<file path="src/rtl/cr16_step_ctrl.sv">
// cr16_step_ctrl: clock-enable generator for the cr16 test FSM.
// Step mode issues one enable per debounced button press. Run mode issues one
// enable every RUN_DIVIDE clocks. A downstream halt freezes both modes, and a
// 16-bit count of issued enables is exposed for the board display.
module cr16_step_ctrl #(
  parameter int DEBOUNCE_CYCLES = 500000,
  parameter int RUN_DIVIDE      = 25000000,
  parameter int CNT_W           = 25
) (
  input  logic        I_CLK,
  input  logic        I_NRESET,
  input  logic        I_STEP_BTN,
  input  logic        I_RUN_SW,
  input  logic        I_HALT,
  output logic        O_ENABLE,
  output logic [15:0] O_STEP_COUNT,
  output logic [1:0]  O_MODE,
  output logic        O_BTN_STABLE
);

  typedef enum logic [1:0] {
    ST_STEP   = 2'b00,
    ST_RUN    = 2'b01,
    ST_HALTED = 2'b10
  } state_e;

  // Bit positions of the two debounced inputs in the packed vectors below.
  localparam int BTN = 0;
  localparam int SW  = 1;

  localparam logic [CNT_W-1:0] DB_LAST  = CNT_W'(DEBOUNCE_CYCLES - 1);
  localparam logic [CNT_W-1:0] DIV_LAST = CNT_W'(RUN_DIVIDE - 1);

  logic [1:0]       sync1_q, sync2_q;
  logic [1:0]       stable_q, stable_d;
  logic [CNT_W-1:0] db_cnt_q [2];
  logic [CNT_W-1:0] db_cnt_d [2];
  logic             btn_prev_q;
  logic             btn_rise;

  state_e           state_q, state_d;
  logic [CNT_W-1:0] div_q, div_d;
  logic             enable_q, enable_d;
  logic [15:0]      step_count_q, step_count_d;

  // Two-flop synchronizers; the only logic that touches the raw inputs.
  always_ff @(posedge I_CLK or negedge I_NRESET) begin
    // NOTE: sequential state uses non-blocking assignments so every flop
    // samples the pre-edge value of its neighbours.
    if (!I_NRESET) begin
      sync1_q <= '0;
      sync2_q <= '0;
    end else begin
      sync1_q <= {I_RUN_SW, I_STEP_BTN};
      sync2_q <= sync1_q;
    end
  end

  // Debounce: count consecutive mismatches, adopt the new level on the last one.
  always_comb begin
    // NOTE: defaults first so no path leaves a combinational output unassigned
    // (which would infer a latch).
    stable_d = stable_q;
    for (int i = 0; i < 2; i++) begin
      db_cnt_d[i] = '0;
      if (sync2_q[i] != stable_q[i]) begin
        if (db_cnt_q[i] == DB_LAST) begin
          stable_d[i] = sync2_q[i];
        end else begin
          db_cnt_d[i] = db_cnt_q[i] + CNT_W'(1);
        end
      end
    end
  end

  // Debounce state and button edge-detect history.
  always_ff @(posedge I_CLK or negedge I_NRESET) begin
    if (!I_NRESET) begin
      stable_q   <= '0;
      btn_prev_q <= 1'b0;
      // NOTE: the counter array is a handful of flops, not a RAM, so it is
      // reset; a partial debounce must never survive reset.
      for (int i = 0; i < 2; i++) begin
        db_cnt_q[i] <= '0;
      end
    end else begin
      stable_q   <= stable_d;
      btn_prev_q <= stable_q[BTN];
      for (int i = 0; i < 2; i++) begin
        db_cnt_q[i] <= db_cnt_d[i];
      end
    end
  end

  // The edge is consumed every cycle whatever the state, so a press seen while
  // halted or running is dropped rather than queued.
  assign btn_rise = stable_q[BTN] & ~btn_prev_q;

  // Mode FSM, divider and pulse generation; halt beats switch beats pulse.
  always_comb begin
    state_d      = state_q;
    div_d        = '0;
    enable_d     = 1'b0;
    step_count_d = step_count_q;
    case (state_q)
      ST_STEP: begin
        if (I_HALT) begin
          state_d = ST_HALTED;
        end else if (stable_q[SW]) begin
          state_d = ST_RUN;
        end else if (btn_rise) begin
          enable_d = 1'b1;
        end
      end
      ST_RUN: begin
        if (I_HALT) begin
          state_d = ST_HALTED;
        end else if (!stable_q[SW]) begin
          state_d = ST_STEP;
        end else if (div_q == DIV_LAST) begin
          enable_d = 1'b1;
        end else begin
          div_d = div_q + CNT_W'(1);
        end
      end
      ST_HALTED: begin
        if (!I_HALT) begin
          state_d = stable_q[SW] ? ST_RUN : ST_STEP;
        end
      end
      default: begin
        state_d = ST_STEP;
      end
    endcase
    if (enable_d) begin
      step_count_d = step_count_q + 16'd1;
    end
  end

  // FSM state, divider, enable pulse and step counter registers.
  always_ff @(posedge I_CLK or negedge I_NRESET) begin
    if (!I_NRESET) begin
      state_q      <= ST_STEP;
      div_q        <= '0;
      enable_q     <= 1'b0;
      step_count_q <= '0;
    end else begin
      state_q      <= state_d;
      div_q        <= div_d;
      enable_q     <= enable_d;
      step_count_q <= step_count_d;
    end
  end

  assign O_ENABLE     = enable_q;
  assign O_STEP_COUNT = step_count_q;
  assign O_MODE       = state_q;
  assign O_BTN_STABLE = stable_q[BTN];

endmodule
</file>
<file path="config.mk">
export PLATFORM = ihp-sg13g2
export DESIGN_NAME = cr16_step_ctrl
export DESIGN_NICKNAME = d
export VERILOG_FILES = /design/src/rtl/cr16_step_ctrl.sv
export SDC_FILE = /design/constraint.sdc
export NUM_CORES = 1
export LEC_CHECK = 0
export BUFFER_PORTS_ARGS = -buffer_cell sg13g2_buf_4
export CAP_MARGIN = 40
export CORE_ASPECT_RATIO = 1.5
export CORE_UTILIZATION = 40
export CTS_CLUSTER_SIZE = 6
export DETAILED_ROUTE_END_ITERATION = 7
export GPL_TIMING_DRIVEN = 0
export PLACE_DENSITY = 0.56
export SLEW_MARGIN = 15
export SYNTH_ARGS = -nofsm -noshare
export SYNTH_HDL_FRONTEND = slang
export SYNTH_SLANG_ARGS = --single-unit
</file>
<file path="constraint.sdc">
create_clock -name I_CLK -period 1.4 [get_ports I_CLK]
set_input_delay 0.21 -clock I_CLK [delete_from_list [all_inputs] [get_ports I_CLK]]
set_output_delay 0.21 -clock I_CLK [all_outputs]
set_load 0.01 [all_outputs]
</file>
# Word level (Yosys, flattened, before mapping)
# Index checks and enable logic that the tools add are counted.
[word_totals]
regBits = 101
inputBits = 5
out_inout_bits = 20
[op_classes]
n_addsub = 4
eq_ne = 10
n_mux = 22
n_bitwise = 2
reduce_logical = 4
[ops]
columns = ["cell", "n"]
rows = [
  ["$mux 25", 8],
  ["$add 25x1->25 const B", 3],
  ["$eq 25x19->1 const B", 2],
  ["$eq 25x25->1 const B", 1],
  ["$add 16x1->16 const B", 1],
  ["$mux 2", 5],
  ["$mux 1", 7],
  ["$ne 3x3->1 const B", 2],
  ["$pmux 2 s3", 1],
  ["$reduce_and 2->1", 2],
  ["$reduce_and 3->1", 1],
  ["$eq 2x1->1 const B", 1],
  ["$eq 2x2->1 const B", 1],
  ["$logic_not 2->1", 1],
  ["$ne 1x1->1", 2],
  ["$ne 2x2->1 const B", 1],
  ["$pmux 1 s2", 1],
  ["$and 1x1->1", 1],
  ["$not 1->1", 1],
]

# Depth between registers and ports, before layout
# Gate-level depths: netlist of run 1.
[logic_depth]
word_depth = 6
mapped_depth = 10

# Least setup slack after synthesis of run 1
# OpenSTA, ideal clock, no wires.
[synth_timing]
path_kind = "reg-to-reg"
startpoint = "reg div_q[0]"
endpoint = "reg step_count_q[11], in the netlist O_STEP_COUNT[11]"
arrival_time_ns = 1.194
t_required_ns = 1.277
setup_slack_ns = 0.082
stages_incl_launch_ff = 11
n_path_buf = 4
synth_period_minus_slack_ns = 1.318
cell_sequence = "dfrbpq_1 buf_8 and4_1 and3_1 buf_1 nand3b_1 o21ai_1 buf_2 buf_8 nand3_1 xnor2_1"
[synth_via]
elab_chain_cells = 5
[synth_rtl]
columns = ["item", "line_no", "source"]
rows = [
  ["start, declared", "42", "logic [CNT_W-1:0] div_q, div_d;"],
  ["start signal, assigned", "149", "div_q <= div_d;"],
  ["$eq 25x25->1", "120", "end else if (div_q == DIV_LAST) begin"],
  ["$mux 1", "120", ""],
  ["$mux 1", "118", "end else if (!stable_q[SW]) begin"],
  ["$mux 1", "116", "if (I_HALT) begin"],
  ["$pmux 1 s2", "105", "case (state_q)"],
  ["net enable_d", "43", "logic enable_q, enable_d;"],
  ["end signal, assigned", "151", "step_count_q <= step_count_d;"],
  ["end, declared", "44", "logic [15:0] step_count_q, step_count_d;"],
]
# The timed path passes the listed nets, and every way through them passes these cells.
# A chain may end at the register's enable or synchronous reset.

==> results.tsv, run 1 <==
stage	metric	value	unit
routing	vias	3318	
setup_path	crit_slowest_cell	dfrbpq_1	
cts	numCtsBuffers	17	
synth	yosysSeqAreaShare	0.5743	
cts	clock_latency	0.30	ns
setup_path	critPathLaunchType	register	
setup_path	crit_required	1.57	ns
global_route	grt_max_degree	17	
cts	htreeDepth	4	
timing	hold_viol_final	0	
cts	tritoncts	done	
setup_path	cp.arrival	1.56	ns
setup_path	crit_path_cell_trace	nand4_1 > or3_2 > nor4_2 > nand4_1 > buf_2 > or4_1 > o21ai_1	
power_and_ir_drop	power.density	650.0	mW/mm2
global_route	antenna_found_initial	0	
power_and_ir_drop	p_total	6.628	mW
setup_path	end_kind	register	
floorplan	taps	0	
power_and_ir_drop	power_leakage	748.6	nW
timing	period_needed	1.388	ns
synth	yosys_register_bits	101	
routing	first_iter_violations	175	
synth	syn_nets	461	
placement	port_buffers	24	
power_and_ir_drop	peakVddDrop	29230	uV
finish	nNetsFinal	546	
floorplan	die_h	214.7	um
floorplan	die-area	0.03325	mm2
finish	synthToLayoutAreaGrowth	18.37	%
synth	syn-cell-area	0.008615	mm2
cts	clockBufferDepth	2	
global_route	grt_use_total	0.05694	
placement	place.gp.congestion	0.4864	
finish	fin_util	0.4802	
placement	dpl.hpwl	9.245	mm
flow_run	cap_viol_max_count	0	
floorplan	coreArea	0.02123	mm2
routing	firstDrtPassIters	4	
timing	final.setup.tns	0	ns
floorplan	fp-row-count	47	
floorplan	start_util	0.4057	
routing	wl_per_cell	23.58	um
setup_path	max_stage_delay	0.22	ns
cts	clk_pin_slew	0.03	ns
timing	timing.fmax	720.7	MHz
placement	dpl-instance-area	0.009145	mm2
setup_path	cpMostUsedCell	nand4_1	
routing	ant_nets	0	
min_path	hp-class	primary input to register	
timing	worst_pin_slew	0.2505	ns
outcome	status	finished with violations	
routing	wl	12.97	mm
routing	drc	0	
timing	rsz0062_at_grt	yes	
finish	num_antenna_cells	0	
min_path	whs_path_depth	3	
synth	synth_cell_types	26	
timing	finalMaxSlewViolations	0	
timing	drv_fanout	1	
synth	avgSynthCellArea	18.89	um2
cts	cts_root_buffer	buf_8	
timing	clock_skew	0.007206	ns
floorplan	ios	25	
finish	drive_gt1_frac	0.1364	
floorplan	die_w	154.8	um
setup_path	worst-r2r-cell-count	7	
synth	yosysWarningCount	1	
routing	routed_via_density	6.033	
synth	synth_cells	456	
outcome	violations	max-fanout violations	
timing	maxSlewHeadroom	0.9001	
global_route	grt_overflow_total	0	
timing	setup_violations	0	
timing	min_period_over_period	0.9911	
cts	cts.sinks	101	
setup_path	cp_max_fo	4	
global_route	grt_pass1_wl	21.66	mm
setup_path	path_class	register to register	
finish	fin_area	0.01020	mm2
global_route	grt_pass1_vias	3501	
[repair_timing]
action	CTS	global route
gates cloned	0	0
endpoints found under the setup margin	32	48
hold buffers	2	0
pin swaps	11	14
resized for setup	11	21
hold endpoints to repair	2	0
setup buffers	10	15
[synth_stat cells]
cell | n | area [um2]
buf_8 | 3 | 70.76
or3_2 | 1 | 14.52
buf_2 | 3 | 27.22
nand2_1 | 36 | 261.3
and4_1 | 15 | 217.7
nand2b_1 | 4 | 36.29
nand4_1 | 17 | 185.1
nor2b_1 | 2 | 18.14
nand3b_1 | 1 | 12.70
xor2_1 | 39 | 566.1
inv_1 | 10 | 54.43
a21oi_1 | 2 | 18.14
buf_1 | 17 | 123.4
or2_1 | 8 | 72.58
dfrbpq_1 | 101 | 4948
nand3_1 | 23 | 208.7
nor2_1 | 83 | 602.4
nor3_1 | 5 | 45.36
nor4_1 | 9 | 97.98
or4_1 | 2 | 29.03
mux2_1 | 2 | 36.29
and2_1 | 14 | 127.0
nor4_2 | 1 | 21.77
o21ai_1 | 2 | 18.14
xnor2_1 | 50 | 725.8
and3_1 | 6 | 76.20
[registers in the layout, indices dropped and copies added, names as in the netlist]
signal,flops
O_ENABLE,1
sync1_q,2
btn_prev_q,1
sync2_q,2
O_MODE,2
stable_q,2
db_cnt_q,50
div_q,25
O_STEP_COUNT,16
[power breakdown]
group | total, mW | internal [mW] | switching, mW
registers | 3.94 | 3.92 | 0.0132
clock network | 2.59 | 1.73 | 0.858
logic | 0.0978 | 0.0328 | 0.0650
[cells by family after synthesis]
| kind of cell | count (synthesis) | share of synthesized area |
|---|---|---|
| compound gates | 4 | 0.004212 |
| simple gates | 227 | 0.2353 |
| mux | 2 | 0.004212 |
| flops | 101 | 0.5743 |
| buf+inv | 33 | 0.03201 |
| xor+xnor | 89 | 0.1500 |
[critical path, delay by kind of cell, from the launching register on]
family / cells / cell delay, ns
AO/OA/AOI/OAI: 1 / 0.04
buffers and inverters: 1 / 0.12
flip-flops: 1 / 0.22
AND/OR/NAND/NOR: 5 / 0.89
[placed cells by master (no fill, tap or decap), types with 3 or more instances in the layout]
| cell | synthesis | layout |
|---|---|---|
| and2_1 | 14 | 13 |
| and3_1 | 6 | 4 |
| and4_1 | 15 | 12 |
| and4_2 | 0 | 3 |
| buf_1 | 17 | 53 |
| buf_16 | 0 | 17 |
| buf_2 | 3 | 5 |
| buf_4 | 0 | 25 |
| buf_8 | 3 | 4 |
| dfrbpq_1 | 101 | 89 |
| dfrbpq_2 | 0 | 12 |
| inv_1 | 10 | 21 |
| nand2_1 | 36 | 35 |
| nand2b_1 | 4 | 4 |
| nand3_1 | 23 | 23 |
| nand4_1 | 17 | 17 |
| nor2_1 | 83 | 83 |
| nor3_1 | 5 | 4 |
| nor4_1 | 9 | 8 |
| or2_1 | 8 | 7 |
| xnor2_1 | 50 | 50 |
| xor2_1 | 39 | 39 |
[cell type report]
cell class / instances / area (um2)
Fill cell: 1220 / 11040
Inverter: 10 / 54.43
Clock inverter: 11 / 59.88
Buffer: 13 / 121.6
Sequential cell: 101 / 4970
Clock buffer: 17 / 749.3
Timing Repair Buffer: 76 / 820.1
Multi-Input combinational cell: 322 / 3422
[stage by stage]
stage / setup WS [ns] / hold WS [ns] / cells
after CTS: -0.02882 / 0.05788 / 540
final: 0.01245 / 0.07361 / 550
after global placement: -0.1395 / 0.1891 / 480
after floorplan: 0.08239 / 0.1836 / 456
after detailed placement: -0.3799 / 0.1912 / 505
after global routing: -0.07546 / 0.06187 / 550
[path summary, 6_finish.rpt]
path                       slack (ns)              end    startpoint
max                              0.01     db_cnt_q[49]  db_cnt_q[37]
min                              0.07        O_MODE[1]        I_HALT
max reg2reg                      0.01     db_cnt_q[49]  db_cnt_q[37]
min reg2reg                      0.20       sync2_q[0]    sync1_q[0]
max in group asynchronous        0.39  O_STEP_COUNT[4]      I_NRESET
min in group asynchronous        0.43         div_q[9]      I_NRESET
[per-layer routing]
| layer | global-route usage | wire, um | vias to the layer above |
|---|---|---|---|
| Metal5 | 0 | 0 | - |
| Metal4 | 0 | 177 | 0 |
| Metal3 | 0.08486 | 5305 | 21 |
| Metal2 | 0.1505 | 7486 | 1534 |
| Metal1 | - | - | 1763 |
Power figures use the tool's default switching activity.
==> run 2, diff against run 1 <==
CORE_UTILIZATION = 31   (was 40)
PLACE_DENSITY = 0.45   (was 0.56)
==> run 2 against run 1 <==
Compared with the run above:
- the flow still finishes with violations (max-fanout violations)
- sequential share of layout area down 0.32 points
- power grew 0.33%
- setup slack improved by 0.033 ns
- die area rose by 23%
- combinational power about the same
- sequential power barely moved
- fmax increased by 2.4%
- cell count grew 1.5%
- critical endpoint unchanged
==> results.tsv, run 2 (synthesis results as in run 1) <==
stage	metric	value	unit	change
placement	port_buffers	24		unchanged
placement	dpl.hpwl	9.666	mm	+4.6%
timing	worst_pin_slew	0.2496	ns	-0.0009623 ns
floorplan	coreArea	0.02721	mm2	+28%
finish	drive_gt1_frac	0.1416		+0.005213
flow_run	cap_viol_max_count	0		unchanged
cts	htreeDepth	4		unchanged
finish	fin_util	0.3773		-0.1029
floorplan	start_util	0.3166		-0.08915
timing	drv_fanout	1		unchanged
setup_path	cp.arrival	1.52	ns	-0.04 ns
routing	vias	3246		-2.2%
global_route	grt_max_degree	17		unchanged
global_route	grt_use_total	0.04783		-0.009116
placement	dp_slack	-0.3675	ns	+0.01246 ns
placement	dpl-instance-area	0.009145	mm2	unchanged
cts	clock_latency	0.29	ns	about the same
outcome	status	finished with violations		
setup_path	end_kind	register		
routing	firstDrtPassIters	4		unchanged
cts	numCtsBuffers	17		unchanged
floorplan	fp-row-count	53		+13%
floorplan	taps	0		unchanged
cts	cts_root_buffer	buf_8		
setup_path	cp_max_fo	5		+1
finish	final_cells	558		+1.5%
placement	placed_cells	505		unchanged
global_route	grt_pass1_wl	22.37	mm	+3.3%
cts	cts.sinks	101		unchanged
finish	final_common_cell	dfrbpq_1		
setup_path	crit_required	1.57	ns	about the same
min_path	whs_path_depth	3		unchanged
finish	num_antenna_cells	0		unchanged
timing	setup_violations	0		unchanged
placement	place.gp.congestion	0.4515		-7.2%
routing	first_iter_violations	134		-23%
setup_path	critPathLaunchType	register		
timing	finalMaxSlewViolations	0		unchanged
cts	clockBufferDepth	2		unchanged
min_path	hp-class	primary input to register		
routing	routed_via_density	5.817		-3.6%
cts	clk_pin_slew	0.03	ns	about the same
finish	n_fill_cell	1685		+38%
finish	largest_register	db_cnt_q		
cts	tritoncts	done		
power_and_ir_drop	peakVddDrop	5870	uV	-80%
floorplan	die-area	0.04092	mm2	+23%
floorplan	die_w	171.1	um	+11%
finish	synthToLayoutAreaGrowth	19.19	%	
timing	rsz0062_at_grt	yes		
finish	nNetsFinal	554		+1.5%
global_route	grt_overflow_total	0		unchanged
finish	final_cell_mix	dfrbpq_1, nor2_1, buf_1, xnor2_1, xor2_1		
timing	period_needed	1.355	ns	-0.03284 ns
setup_path	worst-r2r-cell-count	8		+1
finish	fin_area	0.01027	mm2	+0.69%
timing	maxSlewHeadroom	0.9005		about the same
timing	timing.final.ws_setup	0.04530	ns	+0.03284 ns
power_and_ir_drop	p_total	6.650	mW	+0.33%
power_and_ir_drop	power.density	647.7	mW/mm2	-0.36%
timing	timing.fmax	738.2	MHz	+2.4%
outcome	violations	max-fanout violations		
routing	drc	0		unchanged
routing	ant_nets	0		unchanged
global_route	grt_pass1_vias	3511		+0.29%
timing	clock_skew	0.002413	ns	-0.004792 ns
finish	largest_reg_flops	50		unchanged
power_and_ir_drop	power_leakage	1117	nW	+49%
timing	min_period_over_period	0.9676		-0.02346
setup_path	path_class	register to register		
timing	hold_viol_final	0		unchanged
floorplan	ios	25		unchanged
routing	wl	13.50	mm	+4.1%
routing	wl_per_cell	24.19	um	+2.6%
floorplan	die_h	239.2	um	+11%
global_route	antenna_found_initial	0		unchanged
-- run 2: cell types whose count changed in the layout (fill, tap and decap cells not counted) --
cell,before,now
buf_2,5,6
or2_2,1,2
buf_1,53,59
dfrbpq_1,89,88
or2_1,7,6
buf_4,25,26
dfrbpq_2,12,13
-- run 2: what timing repair did --
| item | 4_1_cts | 5_1_grt |
|---|---|---|
| pin swaps | 9 | 18 |
| resized for setup | 14 | 19 |
| endpoints found under the hold margin | 2 | 0 |
| setup buffers | 8 | 25 |
| setup endpoints to repair | 38 | 47 |
| hold buffers | 2 | 0 |
-- run 2: routing by layer --
| metal | wire [um] | up-vias | GRT usage | part of all wire |
|---|---|---|---|---|
| Metal3 | 5381 | 17 | 0.07117 | 0.40 |
| Metal1 | - | 1779 | - | - |
| Metal2 | 8073 | 1450 | 0.1248 | 0.60 |
| Metal5 | 0 | - | 0 | 0 |
| Metal4 | 43 | 0 | 0 | 0.0032 |
-- run 2: worst paths after layout --
path / startpoint / endpoint / slack, ns
max in group asynchronous: I_NRESET / div_q[24] / 0.37
setup / recovery: db_cnt_q[33] / db_cnt_q[49] / 0.05
hold reg to reg: sync1_q[1] / sync2_q[1] / 0.19
min in group asynchronous: I_NRESET / O_STEP_COUNT[7] / 0.48
setup reg to reg: db_cnt_q[33] / db_cnt_q[49] / 0.05
hold / removal: I_HALT / O_MODE[1] / 0.09
-- run 2: final cells by class --
class,count,area (um2),share of cell area
inverters,10,54.43,0.005301
plain buffers,13,137.9,0.01343
clock buffers,17,749.3,0.07298
clock inverters,11,59.88,0.005831
flip-flops and latches,101,4971,0.4842
repair buffers,84,870.9,0.08482
multi-input cells,322,3424,0.3335
-- run 2: per-stage QoR --
step / hold WS [ns] / setup TNS, ns
final: 0.09316 / 0
after CTS: 0.07873 / -0.05630
after detailed placement: 0.1842 / -4.074
after global placement: 0.1856 / -2.199
after global routing: 0.08533 / -0.1084
after floorplan: 0.1836 / 0
-- run 2: power breakdown --
part	internal, mW	switching, mW	total (mW)
registers	3.93	0.0125	3.94
logic	0.0333	0.0675	0.101
clock network	1.73	0.877	2.61
-- run 2: worst max-delay path, stage by stage, from the launching register on --
cell      delay, ns
dfrbpq_1       0.19
buf_8          0.08
nand4_1        0.15
or3_2          0.22
nor4_2         0.15
nand4_1        0.14
buf_2          0.12
or4_1          0.16
o21ai_1        0.04
==> run 3, diff against run 2 <==
RECOVER_POWER = 100   (was not set)
==> run 3 against run 2 <==
Compared with the run above:
- the flow still finishes with violations (max-fanout violations)
- fmax barely moved
- count of clock-buffer cells in the layout did not move
- critical path depth did not move
- design area fell by 0.32%
- clock power barely moved
- sequential share of layout area rose by 0.066 points
- sequential power barely moved
- combinational power barely moved
- die area did not move
- power barely moved
- clock skew barely moved
- worst hold slack barely moved
==> results.tsv, run 3 (synthesis results as in run 1) <==
stage	metric	value	unit	change
outcome	status	finished with violations		
outcome	violations	max-fanout violations		
timing	hold_viol_final	0		unchanged
timing	worst_pin_slew	0.2494	ns	-0.0002222 ns
cts	numCtsBuffers	17		unchanged
finish	largest_reg_flops	50		unchanged
floorplan	coreArea	0.02721	mm2	unchanged
timing	period_needed	1.355	ns	+0.0000008000 ns
setup_path	cp_max_fo	5		unchanged
timing	rsz0062_at_grt	yes		
setup_path	end_kind	register		
cts	clockBufferDepth	2		unchanged
global_route	grt_overflow_total	0		unchanged
placement	port_buffers	24		unchanged
floorplan	fp-row-count	53		unchanged
setup_path	path_class	register to register		
setup_path	crit_required	1.57	ns	about the same
power_and_ir_drop	switching_share	0.1438		about the same
cts	cts_root_buffer	buf_8		
global_route	grt_use_total	0.04783		unchanged
setup_path	endpoint	db_cnt_q[49]		
timing	maxSlewHeadroom	0.9006		about the same
flow_run	cap_viol_max_count	0		unchanged
cts	clk_pin_slew	0.03	ns	about the same
power_and_ir_drop	peakVddDrop	5870	uV	about the same
timing	clock_skew	0.002481	ns	+0.00006789 ns
global_route	grt_pass1_vias	3511		unchanged
finish	synthToLayoutAreaGrowth	18.81	%	
routing	wl_per_cell	24.23	um	+0.18%
min_path	hp-class	primary input to register		
routing	first_iter_violations	140		+4.5%
floorplan	die_w	171.1	um	unchanged
finish	final_cell_mix	dfrbpq_1, nor2_1, buf_1, xnor2_1, xor2_1		
floorplan	die-area	0.04092	mm2	unchanged
setup_path	worst-r2r-cell-count	8		unchanged
cts	tritoncts	done		
timing	finalMaxSlewViolations	0		unchanged
setup_path	reg2reg_to	db_cnt_q[49]		
timing	setup_violations	0		unchanged
routing	routed_via_density	5.867		+0.86%
timing	drv_fanout	1		unchanged
floorplan	die_h	239.2	um	unchanged
power_and_ir_drop	p_int	5.690	mW	about the same
placement	place.gp.congestion	0.4515		unchanged
power_and_ir_drop	power.density	649.5	mW/mm2	+0.28%
finish	fin_util	0.3761		-0.001200
cts	cts.sinks	101		unchanged
finish	n_fill_cell	1687		+0.12%
routing	vias	3274		+0.86%
timing	timing.fmax	738.2	MHz	about the same
cts	htreeDepth	4		unchanged
setup_path	critical_path.startpoint	db_cnt_q[33]		
floorplan	ios	25		unchanged
power_and_ir_drop	p_sw	955.9	uW	about the same
global_route	antenna_found_initial	0		unchanged
global_route	grt_pass1_wl	22.37	mm	unchanged
global_route	grt_max_degree	17		unchanged
finish	largest_register	db_cnt_q		
floorplan	taps	0		unchanged
cts	clock_latency	0.29	ns	about the same
routing	drc	0		unchanged
setup_path	r2r_setup_slack	0.05	ns	about the same
setup_path	cp.arrival	1.52	ns	about the same
floorplan	start_util	0.3166		unchanged
finish	multi_input_area	0.003422	mm2	about the same
finish	seqCellArea	0.004962	mm2	-0.18%
routing	ant_nets	0		unchanged
power_and_ir_drop	clockPowerShare	0.393		about the same
setup_path	critPathLaunchType	register		
power_and_ir_drop	combPwrFrac	0.015		about the same
finish	drive_gt1_frac	0.09498		-0.04659
power_and_ir_drop	sequentialPowerShare	0.592		about the same
timing	min_period_over_period	0.9676		about the same
routing	wl	13.52	mm	+0.18%
finish	nNetsFinal	554		unchanged
finish	num_antenna_cells	0		unchanged
placement	dpl.hpwl	9.666	mm	unchanged
power_and_ir_drop	p_total	6.647	mW	about the same
min_path	min-delay-start	I_HALT		
routing	firstDrtPassIters	4		unchanged
setup_path	crit-reg2reg-launch	db_cnt_q[33]		
power_and_ir_drop	power_leakage	1114	nW	-0.21%
finish	final_common_cell	dfrbpq_1		
run 3: worst min path at each step:
stage	slack (ns)	cells after the start	end
CTS	0.08	3	O_MODE[1]
global placement	0.19	0	sync2_q[1]
global route	0.09	3	O_MODE[1]
finish	0.09	3	O_MODE[1]
detailed placement	0.18	0	sync2_q[1]
floorplan	0.18	0	sync2_q[0]
run 3: layer usage:
layer / vias up / GRT usage / wire length [um]
Metal3: 21 / 0.07117 / 5392
Metal4: 0 / 0 / 57
Metal5: - / 0 / 0
Metal1: 1779 / - / -
Metal2: 1474 / 0.1248 / 8072
run 3: stage by stage:
step	cells	hold slack (ns)	setup WS, ns	setup TNS [ns]	cell area (um2)
2_1_floorplan	456	0.1836	0.08239	0	8615
4_1_cts	537	0.07873	-0.02621	-0.05630	10080
5_1_grt	558	0.08534	-0.05131	-0.3142	10240
3_5_place_dp	505	0.1842	-0.3675	-4.074	9145
6_report	558	0.09319	0.04530	0	10240
3_3_place_gp	480	0.1856	-0.1666	-2.199	8963
run 3: layout make-up:
type	instances	area share
inverter	10	0.005318
buffer	13	0.01347
timing repair buffer	84	0.08296
clock inverter	11	0.005850
sequential	101	0.4848
clock buffer	17	0.07321
multi-input combinational	322	0.3343
run 3: critical path, cell delays in order (launching register included):
cell and delay (ns):
dfrbpq_1 0.19, buf_8 0.08, nand4_1 0.15, or3_2 0.22, nor4_2 0.15, nand4_1 0.14, buf_2 0.12, or4_1 0.16
o21ai_1 0.04
run 3: timing repair:
action,CTS,global route
resized for setup,14,19
hold buffers,2,0
hold endpoints to repair,2,0
pin swaps,9,18
setup buffers,8,25
setup endpoints to repair,38,47
run 3: power by group through the flow:
| stage | clock network, mW | logic, mW | registers [mW] |
|---|---|---|---|
| after floorplan | 0 | 0.0260 | 3.97 |
| after global placement | 0 | 0.0837 | 3.97 |
| after detailed placement | 0 | 0.101 | 3.97 |
| after CTS | 2.68 | 0.105 | 3.93 |
| after global routing | 2.79 | 0.114 | 3.94 |
| final | 2.61 | 0.0999 | 3.94 |
